The PDK used here is ASAP7 with modified .lib files: the timing, capacitance and power values were changed, while the .lef, .gds and wire RC files are unchanged. All results below are for the modified .lib, and differ from what the original PDK gives.

## config.mk

```make
export PLATFORM = asap7
export DESIGN_NAME = mem_wb_pipeline_flat
export DESIGN_NICKNAME = d
export VERILOG_FILES = /design/src/rtl/mem_wb_pipeline_if.sv /design/src/rtl/mem_wb_pipeline.sv /design/src/flat_wrapper.sv
export SDC_FILE = /design/constraint.sdc
export NUM_CORES = 1
export LEC_CHECK = 0
export ABC_AREA = 0
export BUFFER_PORTS_ARGS = -buffer_cell BUFx2_ASAP7_75t_R
export CORE_ASPECT_RATIO = 2
export CORE_MARGIN = 1
export CORE_UTILIZATION = 35
export CORNER = TC
export CTS_CLUSTER_SIZE = 10
export DETAILED_ROUTE_END_ITERATION = 10
export GPL_ROUTABILITY_DRIVEN = 0
export PLACE_DENSITY = 0.7
export SLEW_MARGIN = 20
export SYNTH_ARGS = -nofsm -noshare
export SYNTH_HDL_FRONTEND = slang
export SYNTH_SLANG_ARGS = --single-unit
export TC_NLDM_LIB_FILES = /design/modified/asap7sc7p5t_AO_RVT_TT_nldm_211120.lib /design/modified/asap7sc7p5t_INVBUF_RVT_TT_nldm_220122.lib /design/modified/asap7sc7p5t_OA_RVT_TT_nldm_211120.lib /design/modified/asap7sc7p5t_SIMPLE_RVT_TT_nldm_211120.lib /design/modified/asap7sc7p5t_SEQ_RVT_TT_nldm_220123.lib
```

## constraint.sdc

```tcl
# times in ps, capacitances in fF
create_clock -name clk -period 205 [get_ports clk]
set_clock_uncertainty 5 [all_clocks]
set_input_delay 41 -clock clk [delete_from_list [all_inputs] [get_ports clk]]
set_output_delay 41 -clock clk [all_outputs]
set_load 3 [all_outputs]
```

## src/rtl/mem_wb_pipeline_if.sv

```systemverilog
// Data-memory request/response bus between the M stage and the data memory.
// The master issues requests; the slave (memory) answers with ready and load data.
interface mem_wb_pipeline_if #(
    parameter int unsigned DATA_W = 32
);
    logic              memReq;
    logic              memWe;
    logic [DATA_W-1:0] memAddr;
    logic [DATA_W-1:0] memWdata;
    logic              memReady;
    logic [DATA_W-1:0] memRdata;

    modport master (
        output memReq, memWe, memAddr, memWdata,
        input  memReady, memRdata
    );

    modport slave (
        input  memReq, memWe, memAddr, memWdata,
        output memReady, memRdata
    );
endinterface

```

## src/rtl/mem_wb_pipeline.sv

```systemverilog
// M/W pipeline registers with data-memory handshake, load stall and stall counter.
// Handshake outputs are combinational from the M register; W outputs are registered.
module mem_wb_pipeline #(
    parameter int unsigned DATA_W = 32,
    parameter int unsigned REG_W  = 5,
    parameter int unsigned CNT_W  = 16
) (
    input  logic              clk,
    input  logic              reset,
    input  logic              validE,
    input  logic              regWriteE,
    input  logic              memReadE,
    input  logic              memWriteE,
    input  logic [REG_W-1:0]  rd_E,
    input  logic [DATA_W-1:0] aluResultE,
    input  logic [DATA_W-1:0] storeDataE,
    input  logic              flushM,
    output logic              readyE,
    mem_wb_pipeline_if.master mem,
    output logic              regWriteM,
    output logic              memReadM,
    output logic [REG_W-1:0]  rd_M,
    output logic [DATA_W-1:0] fwdDataM,
    output logic              regWriteW,
    output logic [REG_W-1:0]  rd_W,
    output logic [DATA_W-1:0] wbDataW,
    output logic              memStall,
    output logic [CNT_W-1:0]  stallCount
);

    logic              valid_m_q,     valid_m_d;
    logic              reg_write_m_q, reg_write_m_d;
    logic              mem_read_m_q,  mem_read_m_d;
    logic              mem_write_m_q, mem_write_m_d;
    logic [REG_W-1:0]  rd_m_q,        rd_m_d;
    logic [DATA_W-1:0] alu_m_q,       alu_m_d;
    logic [DATA_W-1:0] store_m_q,     store_m_d;

    logic              valid_w_q,     valid_w_d;
    logic              reg_write_w_q, reg_write_w_d;
    logic [REG_W-1:0]  rd_w_q,        rd_w_d;
    logic [DATA_W-1:0] wb_data_w_q,   wb_data_w_d;

    logic [CNT_W-1:0]  stall_cnt_q,   stall_cnt_d;

    logic is_mem;
    logic m_done;

    // Handshake decode straight off the M register.
    assign is_mem   = valid_m_q & (mem_read_m_q | mem_write_m_q);
    assign memStall = is_mem & ~mem.memReady & ~flushM;
    assign m_done   = valid_m_q & ~memStall & ~flushM;
    assign readyE   = ~memStall;

    assign mem.memReq   = is_mem;
    assign mem.memWe    = is_mem & mem_write_m_q;
    assign mem.memAddr  = alu_m_q;
    assign mem.memWdata = store_m_q;

    // Qualified enables keep register 0 out of forwarding and writeback.
    assign regWriteM  = valid_m_q & reg_write_m_q & (rd_m_q != '0);
    assign memReadM   = valid_m_q & mem_read_m_q;
    assign rd_M       = rd_m_q;
    assign fwdDataM   = alu_m_q;
    assign regWriteW  = valid_w_q & reg_write_w_q & (rd_w_q != '0);
    assign rd_W       = rd_w_q;
    assign wbDataW    = wb_data_w_q;
    assign stallCount = stall_cnt_q;

    // Next-state for M, W and the stall counter.
    always_comb begin
        valid_m_d     = valid_m_q;
        reg_write_m_d = reg_write_m_q;
        mem_read_m_d  = mem_read_m_q;
        mem_write_m_d = mem_write_m_q;
        rd_m_d        = rd_m_q;
        alu_m_d       = alu_m_q;
        store_m_d     = store_m_q;
        valid_w_d     = 1'b0;
        reg_write_w_d = reg_write_w_q;
        rd_w_d        = rd_w_q;
        wb_data_w_d   = wb_data_w_q;
        stall_cnt_d   = stall_cnt_q;

        if (flushM) begin
            valid_m_d = 1'b0;
        end else if (!memStall) begin
            valid_m_d     = validE;
            reg_write_m_d = regWriteE;
            mem_read_m_d  = memReadE;
            mem_write_m_d = memWriteE;
            rd_m_d        = rd_E;
            alu_m_d       = aluResultE;
            store_m_d     = storeDataE;
        end

        if (m_done) begin
            valid_w_d     = 1'b1;
            reg_write_w_d = reg_write_m_q;
            rd_w_d        = rd_m_q;
            wb_data_w_d   = mem_read_m_q ? mem.memRdata : alu_m_q;
        end

        if (memStall && (stall_cnt_q != {CNT_W{1'b1}})) begin
            stall_cnt_d = stall_cnt_q + CNT_W'(1);
        end
    end

    always_ff @(posedge clk or negedge reset) begin
        if (!reset) begin
            valid_m_q     <= 1'b0;
            reg_write_m_q <= 1'b0;
            mem_read_m_q  <= 1'b0;
            mem_write_m_q <= 1'b0;
            rd_m_q        <= '0;
            alu_m_q       <= '0;
            store_m_q     <= '0;
            valid_w_q     <= 1'b0;
            reg_write_w_q <= 1'b0;
            rd_w_q        <= '0;
            wb_data_w_q   <= '0;
            stall_cnt_q   <= '0;
        end else begin
            valid_m_q     <= valid_m_d;
            reg_write_m_q <= reg_write_m_d;
            mem_read_m_q  <= mem_read_m_d;
            mem_write_m_q <= mem_write_m_d;
            rd_m_q        <= rd_m_d;
            alu_m_q       <= alu_m_d;
            store_m_q     <= store_m_d;
            valid_w_q     <= valid_w_d;
            reg_write_w_q <= reg_write_w_d;
            rd_w_q        <= rd_w_d;
            wb_data_w_q   <= wb_data_w_d;
            stall_cnt_q   <= stall_cnt_d;
        end
    end

endmodule

```

## src/flat_wrapper.sv

```systemverilog
// flat-port wrapper written by rule: the top's interface ports become plain ports
module mem_wb_pipeline_flat 
#(
    parameter int unsigned DATA_W = 32,
    parameter int unsigned REG_W  = 5,
    parameter int unsigned CNT_W  = 16
)
  (clk, reset, validE, regWriteE, memReadE, memWriteE, rd_E, aluResultE, storeDataE, flushM, readyE, regWriteM, memReadM, rd_M, fwdDataM, regWriteW, rd_W, wbDataW, memStall, stallCount, mem_memReq, mem_memWe, mem_memAddr, mem_memWdata, mem_memReady, mem_memRdata);
  mem_wb_pipeline_if #(.DATA_W(DATA_W)) mem_i ();
  input  logic clk;
  input  logic reset;
  input  logic validE;
  input  logic regWriteE;
  input  logic memReadE;
  input  logic memWriteE;
  input  logic [REG_W-1:0] rd_E;
  input  logic [DATA_W-1:0] aluResultE;
  input  logic [DATA_W-1:0] storeDataE;
  input  logic flushM;
  output logic readyE;
  output logic regWriteM;
  output logic memReadM;
  output logic [REG_W-1:0] rd_M;
  output logic [DATA_W-1:0] fwdDataM;
  output logic regWriteW;
  output logic [REG_W-1:0] rd_W;
  output logic [DATA_W-1:0] wbDataW;
  output logic memStall;
  output logic [CNT_W-1:0] stallCount;
  output wire logic [$bits(mem_i.memReq)-1:0] mem_memReq;
  output wire logic [$bits(mem_i.memWe)-1:0] mem_memWe;
  output wire logic [$bits(mem_i.memAddr)-1:0] mem_memAddr;
  output wire logic [$bits(mem_i.memWdata)-1:0] mem_memWdata;
  input wire logic [$bits(mem_i.memReady)-1:0] mem_memReady;
  input wire logic [$bits(mem_i.memRdata)-1:0] mem_memRdata;
  assign mem_memReq = mem_i.memReq;
  assign mem_memWe = mem_i.memWe;
  assign mem_memAddr = mem_i.memAddr;
  assign mem_memWdata = mem_i.memWdata;
  assign mem_i.memReady = mem_memReady;
  assign mem_i.memRdata = mem_memRdata;
  mem_wb_pipeline #(.DATA_W(DATA_W), .REG_W(REG_W), .CNT_W(CNT_W)) u_core (.clk(clk), .reset(reset), .validE(validE), .regWriteE(regWriteE), .memReadE(memReadE), .memWriteE(memWriteE), .rd_E(rd_E), .aluResultE(aluResultE), .storeDataE(storeDataE), .flushM(flushM), .readyE(readyE), .mem(mem_i), .regWriteM(regWriteM), .memReadM(memReadM), .rd_M(rd_M), .fwdDataM(fwdDataM), .regWriteW(regWriteW), .rd_W(rd_W), .wbDataW(wbDataW), .memStall(memStall), .stallCount(stallCount));
endmodule
```

## asap7_excerpts/config.mk

```make
# Excerpt of asap7/config.mk
# The design's config.mk overrides what is set with ?=.
export DONT_USE_CELLS          = *x1p*_ASAP7* *xp*_ASAP7*
export DONT_USE_CELLS          += SDF* ICG*
export IO_PLACER_H             ?= M4
export IO_PLACER_V             ?= M5
export PLACE_DENSITY ?= 0.60
export MIN_ROUTING_LAYER       ?= M2
export MIN_CLK_ROUTING_LAYER   ?= M4
export MAX_ROUTING_LAYER       ?= M7
```

## asap7_excerpts/tech.lef

```lef
# Excerpt of asap7/lef/asap7_tech_1x_201209.lef
LAYER M1
  TYPE ROUTING ;
  DIRECTION VERTICAL ;
  PITCH 0.036 ;
  WIDTH 0.018 ;
END M1
LAYER M2
  TYPE ROUTING ;
  DIRECTION HORIZONTAL ;
  WIDTH 0.018 ;
  PITCH 0.045 0.036 ;
END M2
LAYER M3
  TYPE ROUTING ;
  DIRECTION VERTICAL ;
  PITCH 0.036 ;
  WIDTH 0.018 ;
END M3
LAYER M4
  TYPE ROUTING ;
  DIRECTION HORIZONTAL ;
  PITCH 0.048 ;
  WIDTH 0.024 ;
END M4
LAYER M5
  TYPE ROUTING ;
  DIRECTION VERTICAL ;
  PITCH 0.048 ;
  WIDTH 0.024 ;
END M5
LAYER M6
  TYPE ROUTING ;
  DIRECTION HORIZONTAL ;
  PITCH 0.064 ;
  WIDTH 0.032 ;
END M6
LAYER M7
  TYPE ROUTING ;
  DIRECTION VERTICAL ;
  PITCH 0.064 ;
  WIDTH 0.032 ;
  TYPE ROUTING ;
  DIRECTION VERTICAL ;
END M7
# Excerpt of asap7/lef/asap7sc7p5t_28_R_1x_220121a.lef
SITE asap7sc7p5t
  CLASS CORE ;
  SIZE 0.054 BY 0.270 ;
END asap7sc7p5t
```

## asap7_excerpts/setRC.tcl

```tcl
# Excerpt of asap7/setRC.tcl
# kohm/um and fF/um, for estimates until the routed wires are extracted.
set_layer_rc -layer M2 -resistance 4.62311E-02 -capacitance 1.84542E-01
set_layer_rc -layer M3 -resistance 3.63251E-02 -capacitance 1.53955E-01
set_layer_rc -layer M4 -resistance 2.03083E-02 -capacitance 1.89434E-01
set_layer_rc -layer M5 -resistance 1.93005E-02 -capacitance 1.71593E-01
set_layer_rc -layer M6 -resistance 1.18619E-02 -capacitance 1.76146E-01
set_layer_rc -layer M7 -resistance 1.25311E-02 -capacitance 1.47030E-01
set_wire_rc -signal -resistance 3.23151E-02 -capacitance 1.73323E-01
set_wire_rc -clock -resistance 5.13971E-02 -capacitance 1.44549E-01
```

## asap7_excerpts/modified/cells.lib

```liberty
/* modified .lib: these are not the original PDK's values */
/* Excerpt of the modified library that the flow read. It holds, for a selection of cell families,
   the type with the most total area after synthesis of the first run. It also covers part of the
   worst setup path after layout of the first run. Some of that path's arcs have their delay table,
   with only the index points near the path's slews and loads. Further tables are examples, with
   their first few index points only. All files have the units and conditions of the first.
   Everything else is left out. */
/* /design/modified/asap7sc7p5t_AO_RVT_TT_nldm_211120.lib (modified) */
library (asap7sc7p5t_AO_RVT_TT_nldm_211120) {
  delay_model : table_lookup;
  capacitive_load_unit (1,ff);
  leakage_power_unit : "1pW";
  time_unit : "1ps";
  voltage_unit : "1V";
  nom_voltage : 0.7;
  lu_table_template (delay_template_7x7_x1) {
    variable_1 : input_net_transition;
    variable_2 : total_output_net_capacitance;
  }
  cell (AO21x1_ASAP7_75t_R) {
    area : 0.08748;
    leakage_power () {
      value : 72.7998;
    }
    pin (Y) {
      direction : output;
      function : "(A1 * A2) + (B)";
      max_capacitance : 46.08;
      timing () {
        related_pin : "A1";
        timing_sense : positive_unate;
        timing_type : combinational;
        cell_rise (delay_template_7x7_x1) {
          index_1 ("5, 10, 20");
          index_2 ("0.72, 1.44, 2.88");
          values ( \
            "11.1068, 13.2868, 17.248", \
            "11.8448, 14.0237, 17.9814", \
            "13.2005, 15.3817, 19.3474" \
          );
        }
      }
    }
    pin (A1) {
      direction : input;
      capacitance : 0.405898;
    }
    pin (A2) {
      direction : input;
      capacitance : 0.416115;
    }
    pin (B) {
      direction : input;
      capacitance : 0.416638;
    }
  }
}
/* /design/modified/asap7sc7p5t_INVBUF_RVT_TT_nldm_220122.lib (modified) */
library (asap7sc7p5t_INVBUF_RVT_TT_nldm_211120) {
  lu_table_template (delay_template_7x7_x1) {
    variable_1 : input_net_transition;
    variable_2 : total_output_net_capacitance;
  }
  power_lut_template (power_template_7x7_x1) {
    variable_1 : input_transition_time;
    variable_2 : total_output_net_capacitance;
  }
  cell (BUFx2_ASAP7_75t_R) {
    area : 0.0729;
    leakage_power () {
      value : 94.1339;
    }
    pin (Y) {
      direction : output;
      function : "A";
      max_capacitance : 92.16;
      timing () {
        related_pin : "A";
        timing_sense : positive_unate;
        timing_type : combinational;
        cell_rise (delay_template_7x7_x1) {
          index_1 ("5, 10, 20");
          index_2 ("2.88, 5.76, 11.52");
          values ( \
            "11.2721, 14.5978, 20.9648", \
            "12.2228, 15.6095, 21.9386", \
            "14.0333, 17.3443, 23.6719" \
          );
        }
      }
      internal_power () {
        related_pin : "A";
        rise_power (power_template_7x7_x1) {
          index_1 ("5, 10, 20");
          index_2 ("1.44, 2.88");
          values ( \
            "0.194648, 0.203956", \
            "0.190566, 0.199101", \
            "0.182068, 0.187517" \
          );
        }
      }
    }
    pin (A) {
      direction : input;
      capacitance : 0.523593;
    }
  }
  cell (INVx1_ASAP7_75t_R) {
    area : 0.04374;
    leakage_power () {
      value : 45.5313;
    }
    pin (Y) {
      direction : output;
      function : "!A";
      max_capacitance : 46.08;
      timing () {
        related_pin : "A";
        timing_sense : negative_unate;
        timing_type : combinational;
        cell_rise (delay_template_7x7_x1) {
          index_1 ("5, 10");
          index_2 ("0.72, 1.44, 2.88, 5.76");
          values ( \
            "5.94015, 8.46348, 13.3949, 23.199", \
            "7.48145, 9.98967, 14.8891, 24.7147" \
          );
        }
      }
      internal_power () {
        related_pin : "A";
        rise_power (power_template_7x7_x1) {
          index_1 ("5, 10");
          index_2 ("0.72, 1.44");
          values ( \
            "0.128871, 0.132242", \
            "0.123211, 0.126392" \
          );
        }
      }
    }
    pin (A) {
      direction : input;
      capacitance : 0.495942;
    }
  }
}
/* /design/modified/asap7sc7p5t_OA_RVT_TT_nldm_211120.lib (modified) */
library (asap7sc7p5t_OA_RVT_TT_nldm_211120) {
  lu_table_template (delay_template_7x7_x1) {
    variable_1 : input_net_transition;
    variable_2 : total_output_net_capacitance;
  }
  cell (OA211x2_ASAP7_75t_R) {
    area : 0.11664;
    leakage_power () {
      value : 118.834;
    }
    pin (Y) {
      direction : output;
      function : "(A1 * B * C) + (A2 * B * C)";
      max_capacitance : 92.16;
      timing () {
        related_pin : "A1";
        timing_sense : positive_unate;
        timing_type : combinational;
        cell_rise (delay_template_7x7_x1) {
          index_1 ("5, 10");
          index_2 ("1.44, 2.88, 5.76");
          values ( \
            "19.5369, 22.6461, 27.8372", \
            "20.5833, 23.6964, 28.8814" \
          );
        }
      }
    }
    pin (A1) {
      direction : input;
      capacitance : 0.473449;
    }
    pin (A2) {
      direction : input;
      capacitance : 0.501401;
    }
    pin (B) {
      direction : input;
      capacitance : 0.381998;
    }
    pin (C) {
      direction : input;
      capacitance : 0.39232;
    }
  }
}
/* /design/modified/asap7sc7p5t_SIMPLE_RVT_TT_nldm_211120.lib (modified) */
library (asap7sc7p5t_SIMPLE_RVT_TT_nldm_211120) {
  lu_table_template (delay_template_7x7_x1) {
    variable_1 : input_net_transition;
    variable_2 : total_output_net_capacitance;
  }
  cell (AND5x1_ASAP7_75t_R) {
    area : 0.11664;
    leakage_power () {
      value : 83.0817;
    }
    pin (Y) {
      direction : output;
      function : "(A * B * C * D * E)";
      max_capacitance : 368.64;
      timing () {
        related_pin : "B";
        timing_sense : positive_unate;
        timing_type : combinational;
        cell_fall (delay_template_7x7_x1) {
          index_1 ("20, 40");
          index_2 ("5.76, 11.52");
          values ( \
            "30.0482, 43.5594", \
            "34.8084, 48.3031" \
          );
        }
      }
    }
    pin (A) {
      direction : input;
      capacitance : 0.484527;
    }
    pin (B) {
      direction : input;
      capacitance : 0.439602;
    }
    pin (C) {
      direction : input;
      capacitance : 0.43873;
    }
    pin (D) {
      direction : input;
      capacitance : 0.440083;
    }
    pin (E) {
      direction : input;
      capacitance : 0.474723;
    }
  }
  cell (NAND2x1_ASAP7_75t_R) {
    area : 0.08748;
    leakage_power () {
      value : 63.8648;
    }
    pin (Y) {
      direction : output;
      function : "(!A) + (!B)";
      max_capacitance : 46.08;
      timing () {
        related_pin : "A";
        timing_sense : negative_unate;
        timing_type : combinational;
        cell_rise (delay_template_7x7_x1) {
          index_1 ("5, 10");
          index_2 ("0.72, 1.44, 2.88");
          values ( \
            "7.1602, 9.2055, 13.1947", \
            "8.34382, 10.4563, 14.4322" \
          );
        }
      }
    }
    pin (A) {
      direction : input;
      capacitance : 0.742637;
    }
    pin (B) {
      direction : input;
      capacitance : 0.742748;
    }
  }
  cell (NOR2x1_ASAP7_75t_R) {
    area : 0.08748;
    leakage_power () {
      value : 74.6771;
    }
    pin (Y) {
      direction : output;
      function : "(!A * !B)";
      max_capacitance : 46.08;
      timing () {
        related_pin : "A";
        timing_sense : negative_unate;
        timing_type : combinational;
        cell_rise (delay_template_7x7_x1) {
          index_1 ("5, 10");
          index_2 ("0.72, 1.44, 2.88");
          values ( \
            "8.73638, 11.3774, 16.5801", \
            "10.1517, 12.8136, 18.0434" \
          );
        }
      }
    }
    pin (A) {
      direction : input;
      capacitance : 0.75102;
    }
    pin (B) {
      direction : input;
      capacitance : 0.762885;
    }
  }
  cell (OR3x1_ASAP7_75t_R) {
    area : 0.08748;
    pin (Y) {
      direction : output;
      function : "(A) + (B) + (C)";
      max_capacitance : 46.08;
      timing () {
        related_pin : "C";
        timing_sense : positive_unate;
        timing_type : combinational;
        cell_fall (delay_template_7x7_x1) {
          index_1 ("5, 10, 20");
          index_2 ("0.72, 1.44, 2.88");
          values ( \
            "22.9277, 25.8593, 30.7314", \
            "23.8407, 26.7901, 31.6692", \
            "25.5532, 28.4985, 33.3575" \
          );
        }
      }
    }
    pin (A) {
      direction : input;
      capacitance : 0.609254;
    }
    pin (B) {
      direction : input;
      capacitance : 0.569654;
    }
    pin (C) {
      direction : input;
      capacitance : 0.569948;
    }
  }
  cell (OR4x1_ASAP7_75t_R) {
    area : 0.10206;
    leakage_power () {
      value : 109.257;
    }
    pin (Y) {
      direction : output;
      function : "(A) + (B) + (C) + (D)";
      max_capacitance : 46.08;
    }
    pin (A) {
      direction : input;
      capacitance : 0.61406;
    }
    pin (B) {
      direction : input;
      capacitance : 0.568411;
    }
    pin (C) {
      direction : input;
      capacitance : 0.56421;
    }
    pin (D) {
      direction : input;
      capacitance : 0.584249;
    }
  }
  cell (TIEHIx1_ASAP7_75t_R) {
    area : 0.04374;
    leakage_power () {
      value : 0.561173;
    }
    pin (H) {
      direction : output;
      function : "1";
    }
  }
  cell (XNOR2x1_ASAP7_75t_R) {
    area : 0.17496;
    leakage_power () {
      value : 213.76;
    }
    pin (Y) {
      direction : output;
      function : "(A * B) + (!A * !B)";
      max_capacitance : 46.08;
      timing () {
        related_pin : "A";
        timing_sense : positive_unate;
        timing_type : combinational;
        when : "B";
        cell_rise (delay_template_7x7_x1) {
          index_1 ("5, 10");
          index_2 ("0.72, 1.44, 2.88");
          values ( \
            "17.5355, 19.5123, 22.6666", \
            "18.8414, 20.7313, 23.9581" \
          );
        }
      }
    }
    pin (A) {
      direction : input;
      capacitance : 1.29163;
    }
    pin (B) {
      direction : input;
      capacitance : 1.2889;
    }
  }
}
/* /design/modified/asap7sc7p5t_SEQ_RVT_TT_nldm_220123.lib (modified) */
library (asap7sc7p5t_SEQ_RVT_TT_nldm_220123) {
  lu_table_template (delay_template_7x7) {
    variable_1 : input_net_transition;
    variable_2 : total_output_net_capacitance;
  }
  power_lut_template (passive_power_template_7x1) {
    variable_1 : input_transition_time;
  }
  cell (DFFASRHQNx1_ASAP7_75t_R) {
    area : 0.37908;
    leakage_power () {
      value : 268.356;
    }
    pin (QN) {
      direction : output;
      function : "IQN";
      max_capacitance : 46.08;
      timing () {
        related_pin : "CLK";
        timing_sense : non_unate;
        timing_type : rising_edge;
        cell_fall (delay_template_7x7) {
          index_1 ("5, 10");
          index_2 ("2.88, 5.76");
          values ( \
            "46.3791, 55.6453", \
            "47.5723, 56.8384" \
          );
        }
      }
    }
    pin (CLK) {
      direction : input;
      capacitance : 0.490673;
      internal_power () {
        when : "(!D * !RESETN * !SETN * !QN)";
        rise_power (passive_power_template_7x1) {
          index_1 ("5, 10");
          values ( \
            "0.269684, 0.266749" \
          );
        }
      }
    }
    pin (D) {
      direction : input;
      capacitance : 0.59538;
    }
    pin (RESETN) {
      direction : input;
      capacitance : 0.784177;
    }
    pin (SETN) {
      direction : input;
      capacitance : 1.14422;
    }
    ff (IQN,IQNN) {
      clear : "!SETN";
      clocked_on : "CLK";
      next_state : "!D";
      preset : "!RESETN";
    }
  }
}
```

# results with the modified .lib
Cells and area after synthesis of the first run, for the excerpt's cell types
Instances and area
  DFFASRHQNx1: number 128, area of all instances 48.522 um^2
  BUFx2: number 136, area of all instances 9.914 um^2
  INVx1: number 159, area of all instances 6.955 um^2
  NOR2x1: number 77, area of all instances 6.736 um^2
  AO21x1: number 74, area of all instances 6.474 um^2
  OA211x2: number 32, area of all instances 3.732 um^2
  NAND2x1: number 39, area of all instances 3.412 um^2
  XNOR2x1: number 7, area of all instances 1.225 um^2
  OR4x1: number 7, area of all instances 0.714 um^2
  OR3x1: number 7, area of all instances 0.612 um^2
  AND5x1: number 3, area of all instances 0.350 um^2
  TIEHIx1: number 1, area of all instances 0.044 um^2
  other types (14): number 63, area of all instances 7.217 um^2
  total: number 733, area of all instances 95.907 um^2

Cell delays on the worst setup path of the routed design of the first run
With extracted wires. A load is pins plus wire; the timer also models wire resistance, so a delay can differ from the table's value at that load.
Launch
  kind: register -> output
  clock arrival at the launching flip-flop: 40.9 ps
Arcs
  DFFASRHQNx1: timing arc CLK -> QN, edge in and out rise -> fall, input wire delay 0.0 ps, input slew 5.7 ps, load capacitance 2.94 fF, arc delay 46.7 ps, arrival at the output 87.5 ps
  AND5x1: timing arc B -> Y, edge in and out fall -> fall, input wire delay 0.2 ps, input slew 26.8 ps, load capacitance 0.95 fF, arc delay 20.4 ps, arrival at the output 108.1 ps
  OR3x1: timing arc C -> Y, edge in and out fall -> fall, input wire delay 0.1 ps, input slew 7.7 ps, load capacitance 0.53 fF, arc delay 22.6 ps, arrival at the output 130.8 ps
  INVx1: timing arc A -> Y, edge in and out fall -> rise, input wire delay 0.0 ps, input slew 8.6 ps, load capacitance 1.64 fF, arc delay 10.1 ps, arrival at the output 141.0 ps
  BUFx2: timing arc A -> Y, edge in and out rise -> rise, input wire delay 0.3 ps, input slew 15.0 ps, load capacitance 3.18 fF, arc delay 13.4 ps, arrival at the output 154.7 ps
End of the path
  arrival: 154.9 ps
  data required time: 159.0 ps
  path slack: 4.1 ps

# results with the modified .lib
==> results_dict.tcl, run 1 <==
set metrics [dict create \
    starting_density_of_the_core 0.354 \
    grt_max_degree 146 \
    drt-pass1-iter-count 3 \
    post_synth_main_area_contributors "DFFASRHQNx1_ASAP7_75t_R, BUFx2_ASAP7_75t_R, INVx1_ASAP7_75t_R" \
    remaining_max_slew_budget_at_the_tightest_pin 0.573 \
    pwr-share-seq 0.336 \
    end_kind "output pin" \
    cts_tree "done" \
    finalNetCount 1143 \
    placementRows 86 \
    rsz0062_at_grt "true" \
    synthCells 733 \
    die_area_um2 348 \
    slew_viol_final 0 \
    worstReg2RegEnd "u_core.fwdDataM[19]" \
    maxClockFrequency_mhz 4980 \
    globalRouteOverflowTotal 0 \
    pwr-share-comb 0.296 \
    wirelength_um 2250 \
    route.antenna.remaining_nets 0 \
    dr.first_iter.drc_count 128 \
    routed_via_density 5.60 \
    vdd.ir_drop.worst_mv 7.27 \
    final_min_period_over_clock_period 0.980 \
    ys_types 26 \
    post-synth-top-count-cell "INVx1_ASAP7_75t_R" \
    synth.ff_latch_count 128 \
    grt_pass1_wl_um 3470 \
    finalSetupViolCount 0 \
    netlist.area_leader.share 0.506 \
    origin_of_the_worst_min_delay_path "aluResultE[18]" \
    crit_required_ps 159 \
    clock_tree.buffer_depth 2 \
    worst-endpoint-arrival_ps 155 \
    timing.rr.start "u_core.mem_read_m_q" \
    place_hpwl_um 1730 \
    detail_route.drc_violations 0 \
    clk_root_buffer_cell "BUFx8_ASAP7_75t_R" \
    ys_warn_count 1 \
    ff_to_ff_path_depth 5 \
    power_switching_share 0.317 \
    clockPowerShare 0.368 \
    netlist.top_cell.by_area "DFFASRHQNx1_ASAP7_75t_R" \
    drt-wirelength-per-cell_um 1.85 \
    power_density_mw_per_mm2 22000 \
    first_global_vias 6655 \
    area_growth_pct 30.6 \
    n_antenna_cell 0 \
    period_minus_slack_ps 201 \
    hold_buffers 0 \
    critPathLaunchType "flop" \
    insertion_delay_ps 44 \
    max-cap-violations 0 \
    cp_max_fo 4 \
    result_of_the_run "finished clean" \
    port_buffers 269 \
    die_h_um 25.4 \
    core_area_um2 271 \
    hold_violations 0 \
    proportion_of_synthesized_chip_area_in_sequential_cells 0.506 \
    cts_num_sinks 128 \
    hp-class "in -> reg" \
    timing.setup.tns_ps 0 \
    cellInternalPower_w 0.00188 \
    total_power_w 0.00276 \
    power.leakage_nw 67.0 \
    fp.dieW_um 13.7 \
    worst_slew_pin_slew_ps 137 \
    worst-r2r-setup-slack_ps 7 \
    grt.total_usage 0.0802 \
    floorplan.io_pins 270 \
    post_route_cells_drive_above_1_share 0.358 \
    path_class "reg -> out" \
    power.switching_w 0.000873 \
    clock_tree.htree_level_count 4 \
    ys_async_sr_fraction 1.00 \
    worstHoldPathCells 2 \
    via_count 6810 \
    hold_path_end "u_core.fwdDataM[18]" \
    synth-main-ff-cell "DFFASRHQNx1_ASAP7_75t_R" \
    tritoncts.num_buffers 17 \
    synthesis.area_per_instance_um2 0.131 \
    postLayoutCellArea_um2 125 \
    post_dp_cell_area_um2 118 \
    post_synth_instance_area_um2 95.9 \
    worst_setup_hold_path_clk_slew_ps 7 \
    filler_cell_count 1380 \
    yosys-top-cells-count "INVx1_ASAP7_75t_R, BUFx2_ASAP7_75t_R, DFFASRHQNx1_ASAP7_75t_R, NOR2x1_ASAP7_75t_R, AO21x1_ASAP7_75t_R" \
]
-- placed cells by master (no fill, tap or decap), types with 5 or more instances in the layout --
cell type and n:
NAND2x1_ASAP7_75t_R 39, BUFx2_ASAP7_75t_R 268, NOR2x2_ASAP7_75t_R 6, OA21x2_ASAP7_75t_R 6
AOI21x1_ASAP7_75t_R 37, OA211x2_ASAP7_75t_R 32, NOR2x1_ASAP7_75t_R 72, TIEHIx1_ASAP7_75t_R 128
OR4x1_ASAP7_75t_R 7, BUFx16f_ASAP7_75t_R 16, INVx1_ASAP7_75t_R 161, XNOR2x1_ASAP7_75t_R 7
DFFASRHQNx1_ASAP7_75t_R 128, OR3x1_ASAP7_75t_R 7, BUFx4f_ASAP7_75t_R 5, AO21x1_ASAP7_75t_R 74
BUFx3_ASAP7_75t_R 18
-- area by class of cell --
type / count / area, um2 / area share
flip-flops and latches: 128 / 48.5 / 0.387
multi-input cells: 308 / 30.7 / 0.245
repair buffers: 291 / 22.0 / 0.175
inverters: 160 / 7.03 / 0.0561
clock buffers: 22 / 5.89 / 0.0470
tie cells: 128 / 5.60 / 0.0447
well taps: 172 / 5.02 / 0.0400
clock inverters: 8 / 0.554 / 0.00442
-- worst max-delay path by stage --
| stage | cells after the start | startpoint | endpoint |
|---|---|---|---|
| after CTS | 4 | u_core.rd_M[0] | regWriteM |
| after floorplan | 4 | u_core.stallCount[1] | u_core.stallCount[9] |
| final | 4 | u_core.rd_M[0] | regWriteM |
| after global placement | 4 | u_core.stallCount[3] | u_core.stallCount[9] |
| after global routing | 4 | u_core.mem_read_m_q | mem_memReq |
| after detailed placement | 4 | u_core.stallCount[3] | u_core.stallCount[9] |
-- timing repair --
item | CTS | global route
pin swaps | 0 | 1
endpoints found under the setup margin | 2 | 21
resized for setup | 3 | 7
setup buffers | 3 | 0
-- power groups by stage --
stage	sequential [W]	combinational (W)	clock (W)
after global placement	0.000931	0.000810	0
after detailed placement	0.000934	0.000814	0
after CTS	0.000927	0.000822	0.00103
after global routing	0.000936	0.000856	0.00105
after floorplan	0.000930	0.000569	0
final	0.000927	0.000815	0.00101
-- layer usage --
metal	up-vias	track usage	wire length (um)
M1	2602	-	-
M2	3615	0.150	758
M3	441	0.166	1120
M4	152	0.0329	187
M5	0	0.0444	181
M6	0	0	0
M7	-	0	0
-- critical path, cell delays in order (launching register included) --
cell	delay [ps]
DFFASRHQNx1_ASAP7_75t_R	47
AND5x1_ASAP7_75t_R	20
OR3x1_ASAP7_75t_R	23
INVx1_ASAP7_75t_R	10
BUFx2_ASAP7_75t_R	13
-- state kept, by name, indices dropped and copies added, names as in the netlist --
name	cells
u_core.fwdDataM	32
u_core.mem.memWdata	32
u_core.wbDataW	32
u_core.stallCount	16
u_core.rd_M	5
u_core.rd_W	5
u_core.mem_read_m_q	1
u_core.mem_write_m_q	1
u_core.reg_write_m_q	1
u_core.reg_write_w_q	1
u_core.valid_m_q	1
u_core.valid_w_q	1
-- per-stage QoR --
step	instances	utilization	hold slack (ps)	setup WS [ps]
floorplan	860	-	21.4	18.0
finish	1217	0.463	2.90	4.05
detailed placement	1184	0.436	31.7	13.9
global placement	1184	0.436	31.4	16.3
global route	1217	0.463	2.92	-3.24
CTS	1217	0.462	1.68	0.156
-- kinds of logic (layout without fill, tap and decap cells) --
| family | Yosys count | after routing | synth area share |
|---|---|---|---|
| and+or+nand+nor | 148 | 148 | 0.140 |
| xor gates and xnor gates | 9 | 9 | 0.0161 |
| buffers and inverters | 296 | 481 | 0.176 |
| DFF | 128 | 128 | 0.506 |
| AOI/OAI and AO/OA | 151 | 151 | 0.161 |
| other | 1 | 128 | 0.000456 |
No activity file was read; power rests on OpenSTA's default activity.
==> run 2: changes to the inputs <==
--- a/config.mk
+++ b/config.mk
@@ -7,6 +7,7 @@
 export LEC_CHECK = 0
 export ABC_AREA = 0
 export BUFFER_PORTS_ARGS = -buffer_cell BUFx2_ASAP7_75t_R
+export CAP_MARGIN = 20
 export CORE_ASPECT_RATIO = 2
 export CORE_MARGIN = 1
 export CORE_UTILIZATION = 35
@@ -15,6 +16,7 @@
 export DETAILED_ROUTE_END_ITERATION = 10
 export GPL_ROUTABILITY_DRIVEN = 0
 export PLACE_DENSITY = 0.7
+export RECOVER_POWER = 25
 export SLEW_MARGIN = 20
 export SYNTH_ARGS = -nofsm -noshare
 export SYNTH_HDL_FRONTEND = slang
==> constraint.sdc (replaced) <==
# times in ps, capacitances in fF
create_clock -name clk -period 205 [get_ports clk]
set_clock_uncertainty 5 [all_clocks]
set_input_delay 0 -clock clk [delete_from_list [all_inputs] [get_ports clk]]
set_output_delay 0 -clock clk [all_outputs]
set_load 3 [all_outputs]
# results with the modified .lib
==> run 2 against run 1 <==
Critical endpoint is now u_core.fwdDataM[12]. Combinational power is 22% higher. Clock power barely moved. Sequential cell count unchanged. The run now ends with setup timing unresolved. Worst setup slack lost 22 ps.
==> results_dict.tcl, run 2 (same netlist as run 1, synthesis figures left out) <==
set metrics [dict create \
    power_switching_share 0.317 \
    routed_via_density 5.46 \
    power.leakage_nw 86.4 \
    power.switching_w 0.000935 \
    failing_checks "setup timing" \
    wirelength_um 2850 \
    pwr-share-comb 0.338 \
    port_buffers 269 \
    insertion_delay_ps 41 \
    postLayoutSetupSlackWorst_ps -18.1 \
    tritoncts.num_buffers 17 \
    most-common-layout-cells "BUFx2_ASAP7_75t_R, INVx1_ASAP7_75t_R, DFFASRHQNx1_ASAP7_75t_R, TIEHIx1_ASAP7_75t_R, NOR2x1_ASAP7_75t_R" \
    post_dp_cell_area_um2 118 \
    power_density_mw_per_mm2 18900 \
    hold_violations 0 \
    starting_density_of_the_core 0.354 \
    slew_viol_final 0 \
    critPathLaunchType "flop" \
    crit_required_ps 234 \
    dr.first_iter.drc_count 147 \
    post_route_cells_drive_above_1_share 0.541 \
    ff_to_ff_path_depth 6 \
    total_power_w 0.00295 \
    worst_slew_pin_slew_ps 179 \
    drt-pass1-iter-count 4 \
    worst_setup_hold_path_clk_slew_ps 7 \
    final_common_cell "BUFx2_ASAP7_75t_R" \
    cpMaxStageDelayCell "DFFASRHQNx1_ASAP7_75t_R" \
    result_of_the_run "finished, violations left" \
    path_class "reg -> reg" \
    first_global_vias 8143 \
    hp-class "in -> reg" \
    remaining_max_slew_budget_at_the_tightest_pin 0.441 \
    max-cap-violations 0 \
    vdd.ir_drop.worst_mv 9.17 \
    grt_pass1_wl_um 3990 \
    grt_max_degree 146 \
    area_growth_pct 62.5 \
    timing.critical_path.slowest_cell_delay_ps 44 \
    die_h_um 25.4 \
    globalRouteOverflowTotal 0 \
    grt.total_usage 0.0910 \
    via_count 8984 \
    finalNetCount 1570 \
    clock_tree.htree_level_count 4 \
    cts_num_sinks 128 \
    cts_tree "done" \
    floorplan.io_pins 270 \
    place_hpwl_um 1760 \
    postLayoutCellArea_um2 156 \
    route.antenna.remaining_nets 0 \
    period_minus_slack_ps 223 \
    end_kind "flop" \
    n_antenna_cell 0 \
    placementRows 86 \
    die_area_um2 348 \
    finalNonFillerCells 1644 \
    worstHoldPathCells 6 \
    drt-wirelength-per-cell_um 1.73 \
    finish.utilization 0.575 \
    worst-endpoint-arrival_ps 252 \
    cellInternalPower_w 0.00202 \
    final_min_period_over_clock_period 1.09 \
    finalSetupViolCount 27 \
    timing.critical_path.cells "AO211x2 > AND2x2 > BUFx10 > NOR2x1 > AO21x1 > BUFx2" \
    maxClockFrequency_mhz 4480 \
    clockPowerShare 0.346 \
    count_of_placed_standard_cells_including_taps 1184 \
    clock_tree.buffer_depth 2 \
    fp.dieW_um 13.7 \
    pwr-share-seq 0.316 \
    clk_root_buffer_cell "BUFx8_ASAP7_75t_R" \
    core_area_um2 271 \
    cp_max_fo 145 \
    detail_route.drc_violations 0 \
]
run 2: worst paths after layout:
path                                 startpoint                      end  slack [ps]
setup / recovery           u_core.mem_write_m_q      u_core.fwdDataM[12]         -18
hold / removal                   storeDataE[29]  u_core.mem.memWdata[29]           2
setup reg to reg           u_core.mem_write_m_q      u_core.fwdDataM[12]         -18
hold reg to reg              u_core.wbDataW[13]       u_core.wbDataW[13]          31
max in group asynchronous                 reset  u_core.mem.memWdata[31]         138
min in group asynchronous                 reset       u_core.wbDataW[26]           3
run 2: final cells by class:
cell class              count  area, um2
flip-flops and latches    128       48.5
multi-input cells         308       30.5
well taps                 172       5.02
fillers                  1249        115
inverters                 160       7.01
repair buffers            718       52.7
clock buffers              22       5.89
tie cells                 128       5.60
clock inverters             8      0.554
run 2: power groups by stage:
| stage | clock [W] | sequential, W | combinational, W |
|---|---|---|---|
| floorplan | 0 | 0.000930 | 0.000569 |
| global placement | 0 | 0.000935 | 0.000801 |
| detailed placement | 0 | 0.000938 | 0.000804 |
| CTS | 0.00103 | 0.000932 | 0.000925 |
| global route | 0.00106 | 0.000942 | 0.00104 |
| finish | 0.00102 | 0.000934 | 0.000998 |
run 2: per-stage QoR:
step                      hold WS [ps]  setup slack (ps)  TNS [ps]
after floorplan                  -19.6              18.0         0
after global placement            8.49              19.9         0
after detailed placement          8.57              17.3         0
after CTS                        -22.5             0.995         0
after global routing             0.151             -12.6      -139
final                             1.71             -18.1      -256
run 2: critical path, delay by kind of cell, from the launching register on:
kind            cells  cell delay, ps
compound gates      2              42
buf+inv             2              26
simple gates        2              42
flops               1              44
run 2: timing repair:
item                                    4_1_cts  5_1_grt
hold buffers                                245      185
resized for setup                             0        3
endpoints found under the setup margin        0       20
endpoints found under the hold margin       149      103
setup buffers                                 0        0
run 2: per-layer routing:
| layer | vias up | GRT usage | routed length (um) |
|---|---|---|---|
| M7 | - | 0 | 0 |
| M6 | 0 | 0 | 0 |
| M5 | 0 | 0.0477 | 176 |
| M4 | 168 | 0.0337 | 247 |
| M3 | 623 | 0.201 | 1560 |
| M2 | 4734 | 0.161 | 867 |
| M1 | 3459 | - | - |
==> run 3: changes to the inputs <==
==> constraint.sdc (replaced) <==
# times in ps, capacitances in fF
create_clock -name clk -period 265 [get_ports clk]
set_clock_uncertainty 5 [all_clocks]
set_input_delay 0 -clock clk [delete_from_list [all_inputs] [get_ports clk]]
set_output_delay 0 -clock clk [all_outputs]
set_load 3 [all_outputs]
# results with the modified .lib
==> run 3 against run 2 <==
The flow finishes with violations (slew limit, setup timing). Sequential share of layout area up 0.16 points. Non-clock buffer count down 17. Via count down 1.0%. Routed wire length down 1.7%. Total power down 23%. Global-route usage down 0.28 points. Count of clock-buffer cells in the layout down 2. Sequential cell count unchanged. Sequential power down 22%. Critical path type unchanged. Largest power group unchanged.
==> results_dict.tcl, run 3 (same netlist as run 1, synthesis figures left out) <==
set metrics [dict create \
    result_of_the_run "finished, violations left" \
    failing_checks "slew limit, setup timing" \
    most-common-layout-cells "BUFx2_ASAP7_75t_R, INVx1_ASAP7_75t_R, DFFASRHQNx1_ASAP7_75t_R, TIEHIx1_ASAP7_75t_R, NOR2x1_ASAP7_75t_R" \
    final_common_cell "BUFx2_ASAP7_75t_R" \
    path_class "reg -> reg" \
    area_growth_pct 61.7 \
    finalNetCount 1553 \
    cts_tree "done" \
    register_area_um2 48.5 \
    globalRouteOverflowTotal 0 \
    finalNonFillerCells 1628 \
    cellInternalPower_w 0.00154 \
    insertion_delay_ps 43 \
    port_buffers 269 \
    starting_density_of_the_core 0.354 \
    post_route_cells_drive_above_1_share 0.535 \
    end_kind "flop" \
    hp-class "in -> reg" \
    route.antenna.remaining_nets 0 \
    tritoncts.num_buffers 17 \
    crit_required_ps 295 \
    clock_tree.htree_level_count 4 \
    period_minus_slack_ps 306 \
    cp_max_fo 145 \
    drt-pass1-iter-count 4 \
    area_of_combinational_cells_with_multiple_inputs_um2 30.4 \
    hold_violations 0 \
    pre_cts_ws_ps 62.1 \
    power.leakage_nw 85.3 \
    floorplan.io_pins 270 \
    filler_cell_count 1211 \
    postLayoutCellArea_um2 155 \
    first_global_vias 7831 \
    place_hpwl_um 1740 \
    power_switching_share 0.322 \
    maxClockFrequency_mhz 3270 \
    wirelength_um 2800 \
    slew_viol_final 70 \
    cts_post_setup_buffers_inserted 0 \
    drt-wirelength-per-cell_um 1.72 \
    postLayoutSetupSlackWorst_ps -41.0 \
    dr.first_iter.drc_count 123 \
    count_of_placed_standard_cells_including_taps 1175 \
    via_count 8890 \
    post_dp_cell_area_um2 117 \
    clock_tree.buffer_depth 2 \
    pwr-share-comb 0.328 \
    final_min_period_over_clock_period 1.15 \
    remaining_max_slew_budget_at_the_tightest_pin -0.164 \
    finalSetupViolCount 36 \
    grt.total_usage 0.0882 \
    die_h_um 25.4 \
    n_antenna_cell 0 \
    placementRows 86 \
    critPathLaunchType "flop" \
    timing.setup.tns_ps -1089 \
    detail_route.drc_violations 0 \
    pwr-share-seq 0.321 \
    worst_slew_pin_slew_ps 372 \
    grt_max_degree 146 \
    power_density_mw_per_mm2 14700 \
    total_power_w 0.00227 \
    core_area_um2 271 \
    power.switching_w 0.000733 \
    die_area_um2 348 \
    grt_pass1_wl_um 3880 \
    clockPowerShare 0.351 \
    worst_setup_hold_path_clk_slew_ps 7 \
    fp.dieW_um 13.7 \
    worst-endpoint-arrival_ps 336 \
    vdd.ir_drop.worst_mv 5.74 \
    cts_num_sinks 128 \
    routed_via_density 5.46 \
    max-cap-violations 0 \
    clk_root_buffer_cell "BUFx8_ASAP7_75t_R" \
]
==> run 3: cell count changes in the layout (fill, tap and decap cells not counted), moves of 2 or more <==
cell / previous run / this run
NOR2x1_ASAP7_75t_R: 75 / 77
BUFx2_ASAP7_75t_R: 706 / 697
CKINVDCx5p33_ASAP7_75t_R: 0 / 3
BUFx4f_ASAP7_75t_R: 5 / 3
BUFx3_ASAP7_75t_R: 9 / 2
NOR2x2_ASAP7_75t_R: 3 / 1
==> run 3: worst max-delay path, stage by stage (launching register included) <==
cell,delay (ps)
DFFASRHQNx1_ASAP7_75t_R,48
AO211x2_ASAP7_75t_R,24
AND2x2_ASAP7_75t_R,18
BUFx6f_ASAP7_75t_R,17
NOR2x1_ASAP7_75t_R,40
AO21x1_ASAP7_75t_R,20
BUFx2_ASAP7_75t_R,11
==> run 3: per-stage QoR <==
stage | hold slack (ps) | util
floorplan | -19.6 | -
global placement | 8.46 | 0.433
detailed placement | 8.65 | 0.433
CTS | -22.3 | 0.525
global route | -0.188 | 0.572
finish | 1.18 | 0.572
==> run 3: layout make-up <==
class	instances	area share
Inverter	160	0.0452
Timing Repair Buffer	701	0.331
Tie cell	128	0.0361
Multi-Input combinational cell	308	0.196
Clock buffer	20	0.0365
Sequential cell	128	0.313
Clock inverter	11	0.00997
Tap cell	172	0.0323
==> run 3: path summary, 6_finish.rpt <==
path                            slack (ps)                       to  depth (start not counted)                from
worst min-delay path                     1  u_core.mem.memWdata[29]                          6      storeDataE[29]
worst max-delay path                   -41  u_core.mem.memWdata[11]                          6    u_core.valid_m_q
worst max register to register         -41  u_core.mem.memWdata[11]                          6    u_core.valid_m_q
min in group asynchronous                2       u_core.wbDataW[26]                          6               reset
max in group asynchronous              214        u_core.wbDataW[9]                          6               reset
worst min register to register          31       u_core.wbDataW[11]                          1  u_core.wbDataW[11]
==> run 3: power by group through the flow <==
| stage | registers, W | clock network [W] | logic, W |
|---|---|---|---|
| final | 0.000730 | 0.000798 | 0.000747 |
| after global routing | 0.000737 | 0.000826 | 0.000778 |
| after CTS | 0.000729 | 0.000809 | 0.000690 |
| after detailed placement | 0.000733 | 0 | 0.000598 |
| after global placement | 0.000732 | 0 | 0.000594 |
| after floorplan | 0.000720 | 0 | 0.000440 |
==> run 3: metal layers <==
layer	vias up	GRT usage	wire (um)
M1	3423	-	-
M5	0	0.0384	168
M4	177	0.0341	231
M6	0	0	0
M2	4702	0.158	849
M3	588	0.198	1550
M7	-	0	0
==> run 3: what timing repair did <==
item / CTS / global route
hold buffers: 242 / 180
endpoints found under the setup margin: 0 / 0
hold endpoints to repair: 156 / 133
gates resized for setup: 0 / 0
